==> src/rtl/score_display.sv <==
// rtl/score_display.sv - binary score to BCD converter with multiplexed 7-segment scan
// Double-dabble conversion runs one score bit per cycle; the scan shows the last converted value.
module score_display #(
  parameter int SCORE_W     = 10,
  parameter int DIGITS      = 4,
  parameter int REFRESH_DIV = 50000,
  parameter int BLANK_LZ    = 1
) (
  input  logic                  clk,
  input  logic                  res,
  input  logic [SCORE_W-1:0]    score,
  input  logic                  load,
  input  logic [3:0]            pattern,
  input  logic                  C,
  output logic [7:0]            SEG,
  output logic [DIGITS-1:0]     AN,
  output logic [7:0]            LED,
  output logic [4*DIGITS-1:0]   bcd,
  output logic                  busy,
  output logic                  ovf
);

  // One spare nibble over the log10(2) estimate keeps wide scores safe.
  localparam int BCD_N = (SCORE_W * 3) / 10 + 2;
  localparam int ND    = (BCD_N > DIGITS) ? BCD_N : DIGITS;
  localparam int BW    = 4 * ND;
  localparam int CW    = $clog2(SCORE_W + 1);
  localparam int RW    = $clog2(REFRESH_DIV);
  localparam int IW    = (DIGITS > 1) ? $clog2(DIGITS) : 1;

  typedef enum logic {IDLE = 1'b0, CONV = 1'b1} state_t;

  state_t               state, state_nxt;
  logic                 start, done, over;
  logic [SCORE_W-1:0]   sr;
  logic [BW-1:0]        acc, acc_adj, acc_nxt;
  logic [CW-1:0]        bitcnt;
  logic [4*DIGITS-1:0]  bcd_res;

  logic [RW-1:0]        rcnt;
  logic [IW-1:0]        idx;
  logic [3:0]           nib;
  logic [DIGITS-1:0]    zhi;
  logic                 blank;
  logic [7:0]           seg_dec;
  logic [DIGITS-1:0]    an_dec;
  logic [4:0]           led_lo;

  always_ff @(posedge clk) begin
    if (!res) state <= IDLE;
    else      state <= state_nxt;
  end

  // A load arriving in the final CONV cycle is dropped since only IDLE accepts it.
  always_comb begin
    state_nxt = state;
    start     = 1'b0;
    done      = 1'b0;
    case (state)
      IDLE: if (load) begin
        start     = 1'b1;
        state_nxt = CONV;
      end
      CONV: if (bitcnt == CW'(SCORE_W - 1)) begin
        done      = 1'b1;
        state_nxt = IDLE;
      end
      default: state_nxt = IDLE;
    endcase
  end

  always_comb begin
    acc_adj = acc;
    for (int i = 0; i < ND; i++) begin
      acc_adj[4*i +: 4] = (acc[4*i +: 4] >= 4'd5) ? acc[4*i +: 4] + 4'd3 : acc[4*i +: 4];
    end
    acc_nxt = {acc_adj[BW-2:0], sr[SCORE_W-1]};
    over    = (acc_nxt >> (4 * DIGITS)) != '0;
    bcd_res = '0;
    for (int i = 0; i < DIGITS; i++) begin
      bcd_res[4*i +: 4] = over ? 4'h9 : acc_nxt[4*i +: 4];
    end
  end

  always_ff @(posedge clk) begin
    if (!res) begin
      sr     <= '0;
      acc    <= '0;
      bitcnt <= '0;
      bcd    <= '0;
      ovf    <= 1'b0;
    end else if (start) begin
      sr     <= score;
      acc    <= '0;
      bitcnt <= '0;
    end else if (state == CONV) begin
      sr     <= sr << 1;
      acc    <= acc_nxt;
      bitcnt <= bitcnt + CW'(1);
      if (done) begin
        bcd <= bcd_res;
        ovf <= over;
      end
    end
  end

  assign busy = (state == CONV);

  always_ff @(posedge clk) begin
    if (!res) begin
      rcnt <= '0;
      idx  <= '0;
    end else if (rcnt == RW'(REFRESH_DIV - 1)) begin
      rcnt <= '0;
      idx  <= (idx == IW'(DIGITS - 1)) ? '0 : idx + IW'(1);
    end else begin
      rcnt <= rcnt + RW'(1);
    end
  end

  // zhi[i]: nibble i and every nibble above it are zero.
  always_comb begin
    zhi = '0;
    zhi[DIGITS-1] = (bcd[4*DIGITS-1 -: 4] == 4'd0);
    for (int i = DIGITS - 2; i >= 0; i--) begin
      zhi[i] = zhi[i+1] && (bcd[4*i +: 4] == 4'd0);
    end
    nib   = bcd[{idx, 2'b00} +: 4];
    blank = (BLANK_LZ != 0) && (idx != '0) && zhi[idx];
    case (nib)
      4'd0:    seg_dec = 8'hC0;
      4'd1:    seg_dec = 8'hF9;
      4'd2:    seg_dec = 8'hA4;
      4'd3:    seg_dec = 8'hB0;
      4'd4:    seg_dec = 8'h99;
      4'd5:    seg_dec = 8'h92;
      4'd6:    seg_dec = 8'h82;
      4'd7:    seg_dec = 8'hF8;
      4'd8:    seg_dec = 8'h80;
      4'd9:    seg_dec = 8'h90;
      default: seg_dec = 8'hFF;
    endcase
    an_dec = '1;
    if (C) an_dec[idx] = 1'b0;
  end

  always_ff @(posedge clk) begin
    if (!res) begin
      SEG    <= 8'hFF;
      AN     <= '1;
      led_lo <= '0;
    end else begin
      SEG    <= blank ? 8'hFF : seg_dec;
      AN     <= an_dec;
      led_lo <= {C, pattern};
    end
  end

  assign LED = {ovf, busy, 1'b0, led_lo};

endmodule
==> config.mk <==
export PLATFORM = ihp-sg13g2
export DESIGN_NAME = score_display
export DESIGN_NICKNAME = d
export VERILOG_FILES = /design/src/rtl/score_display.sv
export SDC_FILE = /design/constraint.sdc
export NUM_CORES = 1
export LEC_CHECK = 0
export BUFFER_PORTS_ARGS = -buffer_cell sg13g2_buf_2
export CORE_MARGIN = 25
export CORE_UTILIZATION = 47
export CTS_CLUSTER_DIAMETER = 60
export DETAILED_ROUTE_END_ITERATION = 6
export MAX_ROUTING_LAYER = Metal4
export PLACE_DENSITY = 0.68
export SLEW_MARGIN = 15
export SYNTH_ARGS = -nofsm -noshare
export SYNTH_HDL_FRONTEND = slang
export SYNTH_SLANG_ARGS = --single-unit
==> constraint.sdc <==
create_clock -name clk -period 3.25 [get_ports clk]
set_input_delay 0.1625 -clock clk [delete_from_list [all_inputs] [get_ports clk]]
set_output_delay 0.1625 -clock clk [all_outputs]
set_load 0.02 [all_outputs]
# [Word level (Yosys, flattened, before mapping)]
# Memories as Yosys holds them, arrays and structs flattened. A register that Yosys moved wholly into a read port is not among the register bits.
# Index checks and enable logic that the tools add are counted.
[word_totals] reg_bits=87 rom_bits=112 in_bits=18 word_cells=74 memories=1
[op_classes] addsub=8 magnitude_cmp=7 eq_ne=3 shift=1 muxes=22 bitwise_logic=4 reduce_logical=17
[mem_list] memory="(no name shown)" depth=16 word_bits=7 rd=1 rd_ports_with_merged_regs=1 wr=0 line_no="130" text="case (nib)"
[op_table] op="2-to-1 mux 4 bit" n=8
[op_table] op="greater-or-equal comparator 4 x 3 -> 1 bit (second input constant)" n=5
[op_table] op="2-to-1 mux 10 bit" n=2
[op_table] op="nonzero test 20 bit" n=1
[op_table] op="adder 16 x 1 -> 16 bit (second input constant)" n=1
[op_table] op="adder 4 x 2 -> 4 bit (second input constant)" n=4
[op_table] op="== test 16 bit (second input constant)" n=1
[op_table] op="zero test 4 bit" n=4
[op_table] op="variable part select 16 x 5 -> 4 bit" n=1
[op_table] op="2-to-1 mux 1 bit" n=7
[op_table] op="OR reduction 2 bit" n=3
[op_table] op="logical AND 1 bit" n=5
[op_table] op="adder 4 x 1 -> 4 bit (second input constant)" n=1
[op_table] op="== test 4 bit (second input constant)" n=1
[op_table] op="inverter 4 bit" n=1
[op_table] op="nonzero test 2 bit" n=2
[op_table] op="adder 3 x 2 -> 3 bit (second input constant)" n=1
[op_table] op="< comparator 2 x 3 -> 1 bit (second input constant)" n=1
[op_table] op="2-to-1 mux 3 bit" n=1
[op_table] op="inverter 1 bit" n=3
[op_table] op="AND reduction 3 bit" n=1
[op_table] op="adder 2 x 1 -> 2 bit (second input constant)" n=1
[op_table] op="binary-select mux 1 bit (select 2 bit)" n=1
[op_table] op="demux 1 bit (select 2 bit)" n=1
[op_table] op="5 further kinds" n=5

# [Longest topological paths before layout]
# Gate-level depths: netlist of run 1.
[depth] ltp_word=8 ltp_mapped=8

# [Worst setup path before layout of run 1]
# No wires, ideal clock.
[synth_path] kind="register to register" from="register state (netlist: busy)" to="register bcd[14]" setup_ns=0.121 arrival_time_ns=1.184 setup_slack_ns=1.946 stages_incl_launch_ff=9 path_buffers=3 period_less_slack_ns=1.304 cell_sequence="dfrbpq_1 -> buf_8 -> nand2_2 -> or4_1 -> buf_4 -> nor4_2 -> buf_8 -> a22oi_1 -> nor2_2"
[synth_between] elab_chain_cells=3
[synth_lines] item="from (decl)" line_no="33" text="state_t state, state_nxt;"
[synth_lines] item="from (signal assigned)" line_no="51" text="else state <= state_nxt;"
[synth_lines] item="2-to-1 mux 1 bit" line_no="59" text="case (state)"
[synth_lines] item="inverter 1 bit (no line)"
[synth_lines] item="AND reduction 3 bit (no line) *"
[synth_lines] item="to (signal assigned)" line_no="101" text="bcd <= bcd_res;"
[synth_lines] item="to (decl)" line_no="18" text="output logic [4*DIGITS-1:0] bcd,"
# Mark *: on every way between the ends. The rest lies on a longest branch, timed or not.
# A chain may end at the register's enable or synchronous reset.

# [Final worst setup path of run 1]
[layout_path] from="register state (netlist: busy)" to="output busy"
[layout_lines] item="to (decl)" line_no="19" text="output logic busy,"
# No word-level cell between the ends.

==> results_dict.tcl, run 1 <==
set metrics [dict create \
    wl_metal4_um 322 \
    wl_metal2_um 7310 \
    dieWidth_um 179 \
    hold_path.class "input port to register" \
    area_growth_pct 19.1 \
    first_pass_iters 4 \
    seq_area_frac_synth_pct 54.1 \
    grt_max_degree 17 \
    worstPathArrival_ns 1.69 \
    critical_path_class "register to primary output" \
    fin_worst_skew_ns 0.00488 \
    drtIter0Drc 114 \
    r2r_start "rcnt[0]$_SDFF_PP0_" \
    multi_input_area_um2 3140 \
    synth_cell_types 33 \
    route.metal3.wl_um 5770 \
    min-delay-start "C" \
    worstPathRequired_ns 3.09 \
    insertion_delay_ns 0.34 \
    cp_max_fo 8 \
    grt_util_all_layers_pct 8.31 \
    rrSetupSlack_ns 1.76 \
    detail_route.vias_per_cell 5.45 \
    antenna_found_initial 0 \
    final_hold_viol_count 0 \
    wirelength_um 13400 \
    die_h_um 179 \
    n_fill_cell 907 \
    min_path_cells 2 \
    power_switching_uw 349 \
    stdcell_count 623 \
    setup_violations 0 \
    initial_utilization_pct 48.7 \
    start_kind "register" \
    placedCellCount 592 \
    dp_hpwl_um 10400 \
    rsz0062_at_grt "no" \
    rows 33 \
    r2r_end "rcnt[4]$_SDFF_PP0_" \
    maxCapViolCount 0 \
    drive_gt1_share_pct 11.9 \
    clockRootBuffer "buf_4" \
    die_area_um2 31900 \
    internal_power_mw 1.87 \
    tns_ns 0 \
    clock_sinks 86 \
    h-tree-depth 4 \
    gp_congestion 0.656 \
    r2r_cells 6 \
    yosys_register_bits 86 \
    overflow 0 \
    tap_cells 0 \
    fanout_violations 1 \
    netlist_instances 465 \
    io_buffer_count 53 \
    finalMaxSlewViolations 0 \
    clock_power_share_pct 29.4 \
    timing.fmax_ghz 0.541 \
    numCtsBuffers 17 \
    switching_share_pct 15.7 \
    grt_pass1_wl_um 21800 \
    cts_tree "done" \
    synth_area_um2 7790 \
    combPwrFrac_pct 4.7 \
    drc 0 \
    p_seq_share_pct 65.9 \
    fin_crit_sh_pct 56.9 \
    clockBufferDepth 2 \
    powerDensity_nw_per_um2 239 \
    grt_pass1_vias 3506 \
    min_period_ns 1.85 \
    nets 633 \
    max-slew-margin-rel_pct 80.0 \
    wl_per_cell_um 21.5 \
    regArea_um2 4210 \
    ir_drop_mv 2.87 \
    p_total_mw 2.22 \
    status "finished, violations left" \
    antenna_left 0 \
    min_to "led_lo[4]$_SDFF_PN0_" \
    coreArea_um2 16000 \
    num_vias 3394 \
    avgSynthCellArea_um2 16.8 \
    cts.clk_slew.worst_paths_ns 0.03 \
    ios 56 \
    end_kind "primary output" \
    worst_pin_slew_ns 0.501 \
    power.leakage_nw 451 \
    diodes 0 \
    postCtsSetupBuffers 0 \
    yosys_warnings 2 \
    violations "fanout limit" \
    hold_slack_ns 0.0281 \
]
==> layout by cell type, fill, tap and decap left out, types with 14 or more instances in the layout <==
master and count:
a21oi_1 44, a22oi_1 15, buf_1 28, buf_2 53, buf_8 16, dfrbpq_1 86, inv_1 25, nand2_1 43
nor2_1 75, o21ai_1 38, tiehi 87, xor2_1 14
==> what timing repair did <==
action,in CTS,in global routing
hold buffers,4,0
endpoints found under the hold margin,4,0
resized for setup,0,0
==> layer usage <==
metal	vias up	GRT usage (%)	part of all wire [%]
Metal4	0	0.0429	2.4
Metal3	57	9.20	43
Metal2	1491	15.4	55
Metal1	1846	-	-
Metal5	-	-	0
==> Yosys cell counts, drive strengths merged <==
cell type  number  area [µm²]
dfrbpq         86        4210
nor2           76         555
a21oi          44         399
nand2          44         323
buf            40         336
o21ai          38         345
a22oi          15         163
inv            15        81.6
xor2           14         203
xnor2          12         174
and2           11        99.8
nand2b         10        90.7
nor3           10        98.0
mux2            9         163
nand3           8        72.6
nor4            7        87.1
nand4           5        54.4
nor2b           5        45.4
mux4            4         152
or2             4        36.3
a221oi          2        29.0
and3            2        25.4
nand3b          1        12.7
or4             1        14.5
tiehi           1        7.26
tielo           1        7.26
==> metrics by stage <==
| step | setup slack [ns] | utilization, % | instance area, µm² |
|---|---|---|---|
| after floorplan | 1.95 | - | 8410 |
| after global placement | 1.83 | 54.8 | 8760 |
| after detailed placement | 1.74 | 54.8 | 8760 |
| after CTS | 1.37 | 58.0 | 9270 |
| after global routing | 1.21 | 58.0 | 9270 |
| final | 1.40 | 58.0 | 9270 |
==> worst max path at each step <==
stage,startpoint,endpoint,cells past startpoint
after floorplan,busy$_SDFF_PN0_,bcd[14]$_SDFFE_PN0P_,8
after global placement,rcnt[0]$_SDFF_PP0_,rcnt[2]$_SDFF_PP0_,6
after detailed placement,busy$_SDFF_PN0_,busy,6
after CTS,busy$_SDFF_PN0_,busy,6
after global routing,busy$_SDFF_PN0_,busy,6
final,busy$_SDFF_PN0_,busy,6
==> power by group through the flow <==
stage               clock network, mW  logic, mW  registers (mW)
detailed placement                  0      0.101            1.48
floorplan                           0     0.0710            1.48
global route                    0.716      0.118            1.46
finish                          0.652      0.105            1.46
global placement                    0     0.0989            1.48
CTS                             0.672      0.104            1.46
==> worst max-delay path, stage by stage, from the launching register on <==
cell,delay [ns]
dfrbpq_1,0.28
buf_1,0.20
buf_1,0.18
buf_1,0.19
buf_1,0.19
buf_1,0.18
buf_2,0.14
==> flip-flops by register name, summed over array words and instances (netlist names) <==
| signal | flops |
|---|---|
| busy | 1 |
| idx | 2 |
| led_lo | 5 |
| acc | 20 |
| SEG | 7 |
| ovf | 1 |
| rcnt | 16 |
| AN | 4 |
| bitcnt | 4 |
| bcd | 16 |
| sr | 10 |
==> final cells by class <==
cell class | instances | area share (%)
inverter | 15 | 0.880
clock inverter | 10 | 0.587
sequential | 86 | 45.4
clock buffer | 17 | 4.23
multi-input combinational | 322 | 33.9
tie | 88 | 6.89
timing repair buffer | 85 | 8.08
==> kinds of logic after synthesis <==
| family | after synthesis | synth area share, % |
|---|---|---|
| AOI/OAI and AO/OA | 99 | 12.0 |
| xor gates and xnor gates | 26 | 4.85 |
| buffers and inverters | 55 | 5.36 |
| DFF | 86 | 54.1 |
| muxes | 13 | 4.05 |
| other | 2 | 0.186 |
| and+or+nand+nor | 184 | 19.5 |
No activity file was read; power rests on OpenSTA's default activity.
==> inputs of run 2 (changes only) <==
==> constraint.sdc (replaced) <==
create_clock -name clk -period 1.84 [get_ports clk]
set_input_delay 0.092 -clock clk [delete_from_list [all_inputs] [get_ports clk]]
set_output_delay 0.092 -clock clk [all_outputs]
set_load 0.02 [all_outputs]
==> run 2 against run 1 <==
Against the previous run: critical endpoint is now rcnt[2]$_SDFF_PP0_; global-route usage up 0.12 points; clock skew up 0.00082 ns; total power up 77%; sequential power up 77%; highest routed layer unchanged; largest power group unchanged; the run still ends with fanout limit unresolved.
==> results_dict.tcl, run 2 (same netlist as run 1, synthesis figures left out) <==
set metrics [dict create \
    status "finished, violations left" \
    violations "fanout limit" \
    first_pass_iters 4 \
    ir_drop_mv 4.78 \
    final_hold_viol_count 0 \
    grt_pass1_vias 3479 \
    io_buffer_count 53 \
    wl_per_cell_um 22.0 \
    critical_path_class "register to register" \
    powerDensity_nw_per_um2 421 \
    top_regs "acc (20), bcd (16), rcnt (16)" \
    h-tree-depth 4 \
    placedCellCount 595 \
    antenna_found_initial 0 \
    worst_pin_slew_ns 0.415 \
    end_kind "register" \
    combPwrFrac_pct 4.9 \
    coreArea_um2 16000 \
    grt_max_degree 17 \
    hold_slack_ns 0.0353 \
    area_growth_pct 20.0 \
    internal_power_mw 3.31 \
    regMostFlops "acc" \
    fin_crit_sh_pct 70.8 \
    max-slew-margin-rel_pct 83.4 \
    rsz0062_at_grt "no" \
    layout_commonest_cell "tiehi" \
    rows 33 \
    highest_layer "Metal4" \
    drc 0 \
    detail_route.vias_per_cell 5.42 \
    power.leakage_nw 447 \
    drive_gt1_share_pct 11.8 \
    insertion_delay_ns 0.34 \
    cts_tree "done" \
    tns_ns 0 \
    ios 56 \
    die_h_um 179 \
    min_period_ns 1.30 \
    gp_congestion 0.654 \
    setup_violations 0 \
    fanout_violations 1 \
    wl_metal4_um 363 \
    rrSetupSlack_ns 0.54 \
    worstPathArrival_ns 1.52 \
    stdcell_count 629 \
    grt_pass1_wl_um 21800 \
    worstPathRequired_ns 2.06 \
    dp_hpwl_um 10700 \
    p_seq_share_pct 65.6 \
    start_kind "register" \
    initial_utilization_pct 48.7 \
    timing.fmax_ghz 0.768 \
    n_fill_cell 915 \
    overflow 0 \
    hold_path.class "input port to register" \
    clock_power_share_pct 29.6 \
    layout_common_cells "tiehi, dfrbpq_1, nor2_1" \
    power_switching_uw 630 \
    finalMaxSlewViolations 0 \
    num_vias 3411 \
    route.metal3.wl_um 5810 \
    postCtsSetupBuffers 0 \
    cts.clk_slew.worst_paths_ns 0.04 \
    drtIter0Drc 177 \
    clock_sinks 86 \
    grt_util_all_layers_pct 8.42 \
    diodes 0 \
    clockBufferDepth 2 \
    maxCapViolCount 0 \
    wirelength_um 13800 \
    wl_metal2_um 7660 \
    switching_share_pct 16.0 \
    tap_cells 0 \
    die_area_um2 31900 \
    clockRootBuffer "buf_4" \
    numCtsBuffers 17 \
    largest_reg_flops 20 \
    nets 639 \
    cp_max_fo 8 \
    dieWidth_um 179 \
    fin_worst_skew_ns 0.00570 \
    antenna_left 0 \
]
[run 2: cell types whose count changed in the layout (fill, tap and decap cells not counted)]
cell           delta
buf_1             +3
dlygate4sd3_1     +3
[run 2: layer usage]
| metal | vias up | GRT usage, % |
|---|---|---|
| Metal1 | 1862 | - |
| Metal2 | 1499 | 15.6 |
| Metal3 | 50 | 9.26 |
| Metal4 | 0 | 0.157 |
| Metal5 | - | - |
[run 2: through the flow]
stage / total power, mW / util [%] / worst slack, ns / cell area, µm²
after detailed placement: 2.79 / 54.9 / 0.535 / 8780
final: 3.94 / 58.4 / 0.537 / 9340
after CTS: 3.96 / 58.3 / 0.523 / 9330
after global placement: 2.78 / 54.9 / 0.574 / 8780
after floorplan: 2.73 / - / 0.536 / 8410
after global routing: 4.06 / 58.4 / 0.349 / 9340
[run 2: final cells by class]
| type | instances | area (µm²) | area share [%] |
|---|---|---|---|
| multi-input cells | 322 | 3140 | 33.7 |
| repair buffers | 91 | 820 | 8.78 |
| tie cells | 88 | 639 | 6.83 |
| clock buffers | 17 | 392 | 4.19 |
| flip-flops and latches | 86 | 4210 | 45.1 |
| inverters | 15 | 81.6 | 0.874 |
| clock inverters | 10 | 54.4 | 0.583 |
[run 2: critical path, cell delays in order, from the launching register on]
cell	delay (ns)
dfrbpq_1	0.23
nand4_1	0.11
buf_1	0.14
nor4_1	0.18
nand2_1	0.12
nand2_1	0.14
buf_1	0.18
nor2_1	0.07
[run 2: final timing paths]
check / to / startpoint / cells past startpoint
setup / recovery: rcnt[2]$_SDFF_PP0_ / rcnt[0]$_SDFF_PP0_ / 7
hold / removal: busy$_SDFF_PN0_ / load / 3
setup reg to reg: rcnt[2]$_SDFF_PP0_ / rcnt[0]$_SDFF_PP0_ / 7
hold reg to reg: sr[8]$_SDFFE_PN0P_ / sr[7]$_SDFFE_PN0P_ / 2
[run 2: power groups by stage]
| stage | Clock, mW | Combinational, mW | Sequential [mW] |
|---|---|---|---|
| after floorplan | 0 | 0.125 | 2.61 |
| after global placement | 0 | 0.176 | 2.61 |
| after detailed placement | 0 | 0.180 | 2.61 |
| after CTS | 1.19 | 0.189 | 2.58 |
| after global routing | 1.27 | 0.217 | 2.58 |
| final | 1.16 | 0.191 | 2.58 |
[run 2: what timing repair did]
action,in CTS,in global routing
gates resized for setup,0,0
hold buffers,6,1
endpoints found under the hold margin,7,1
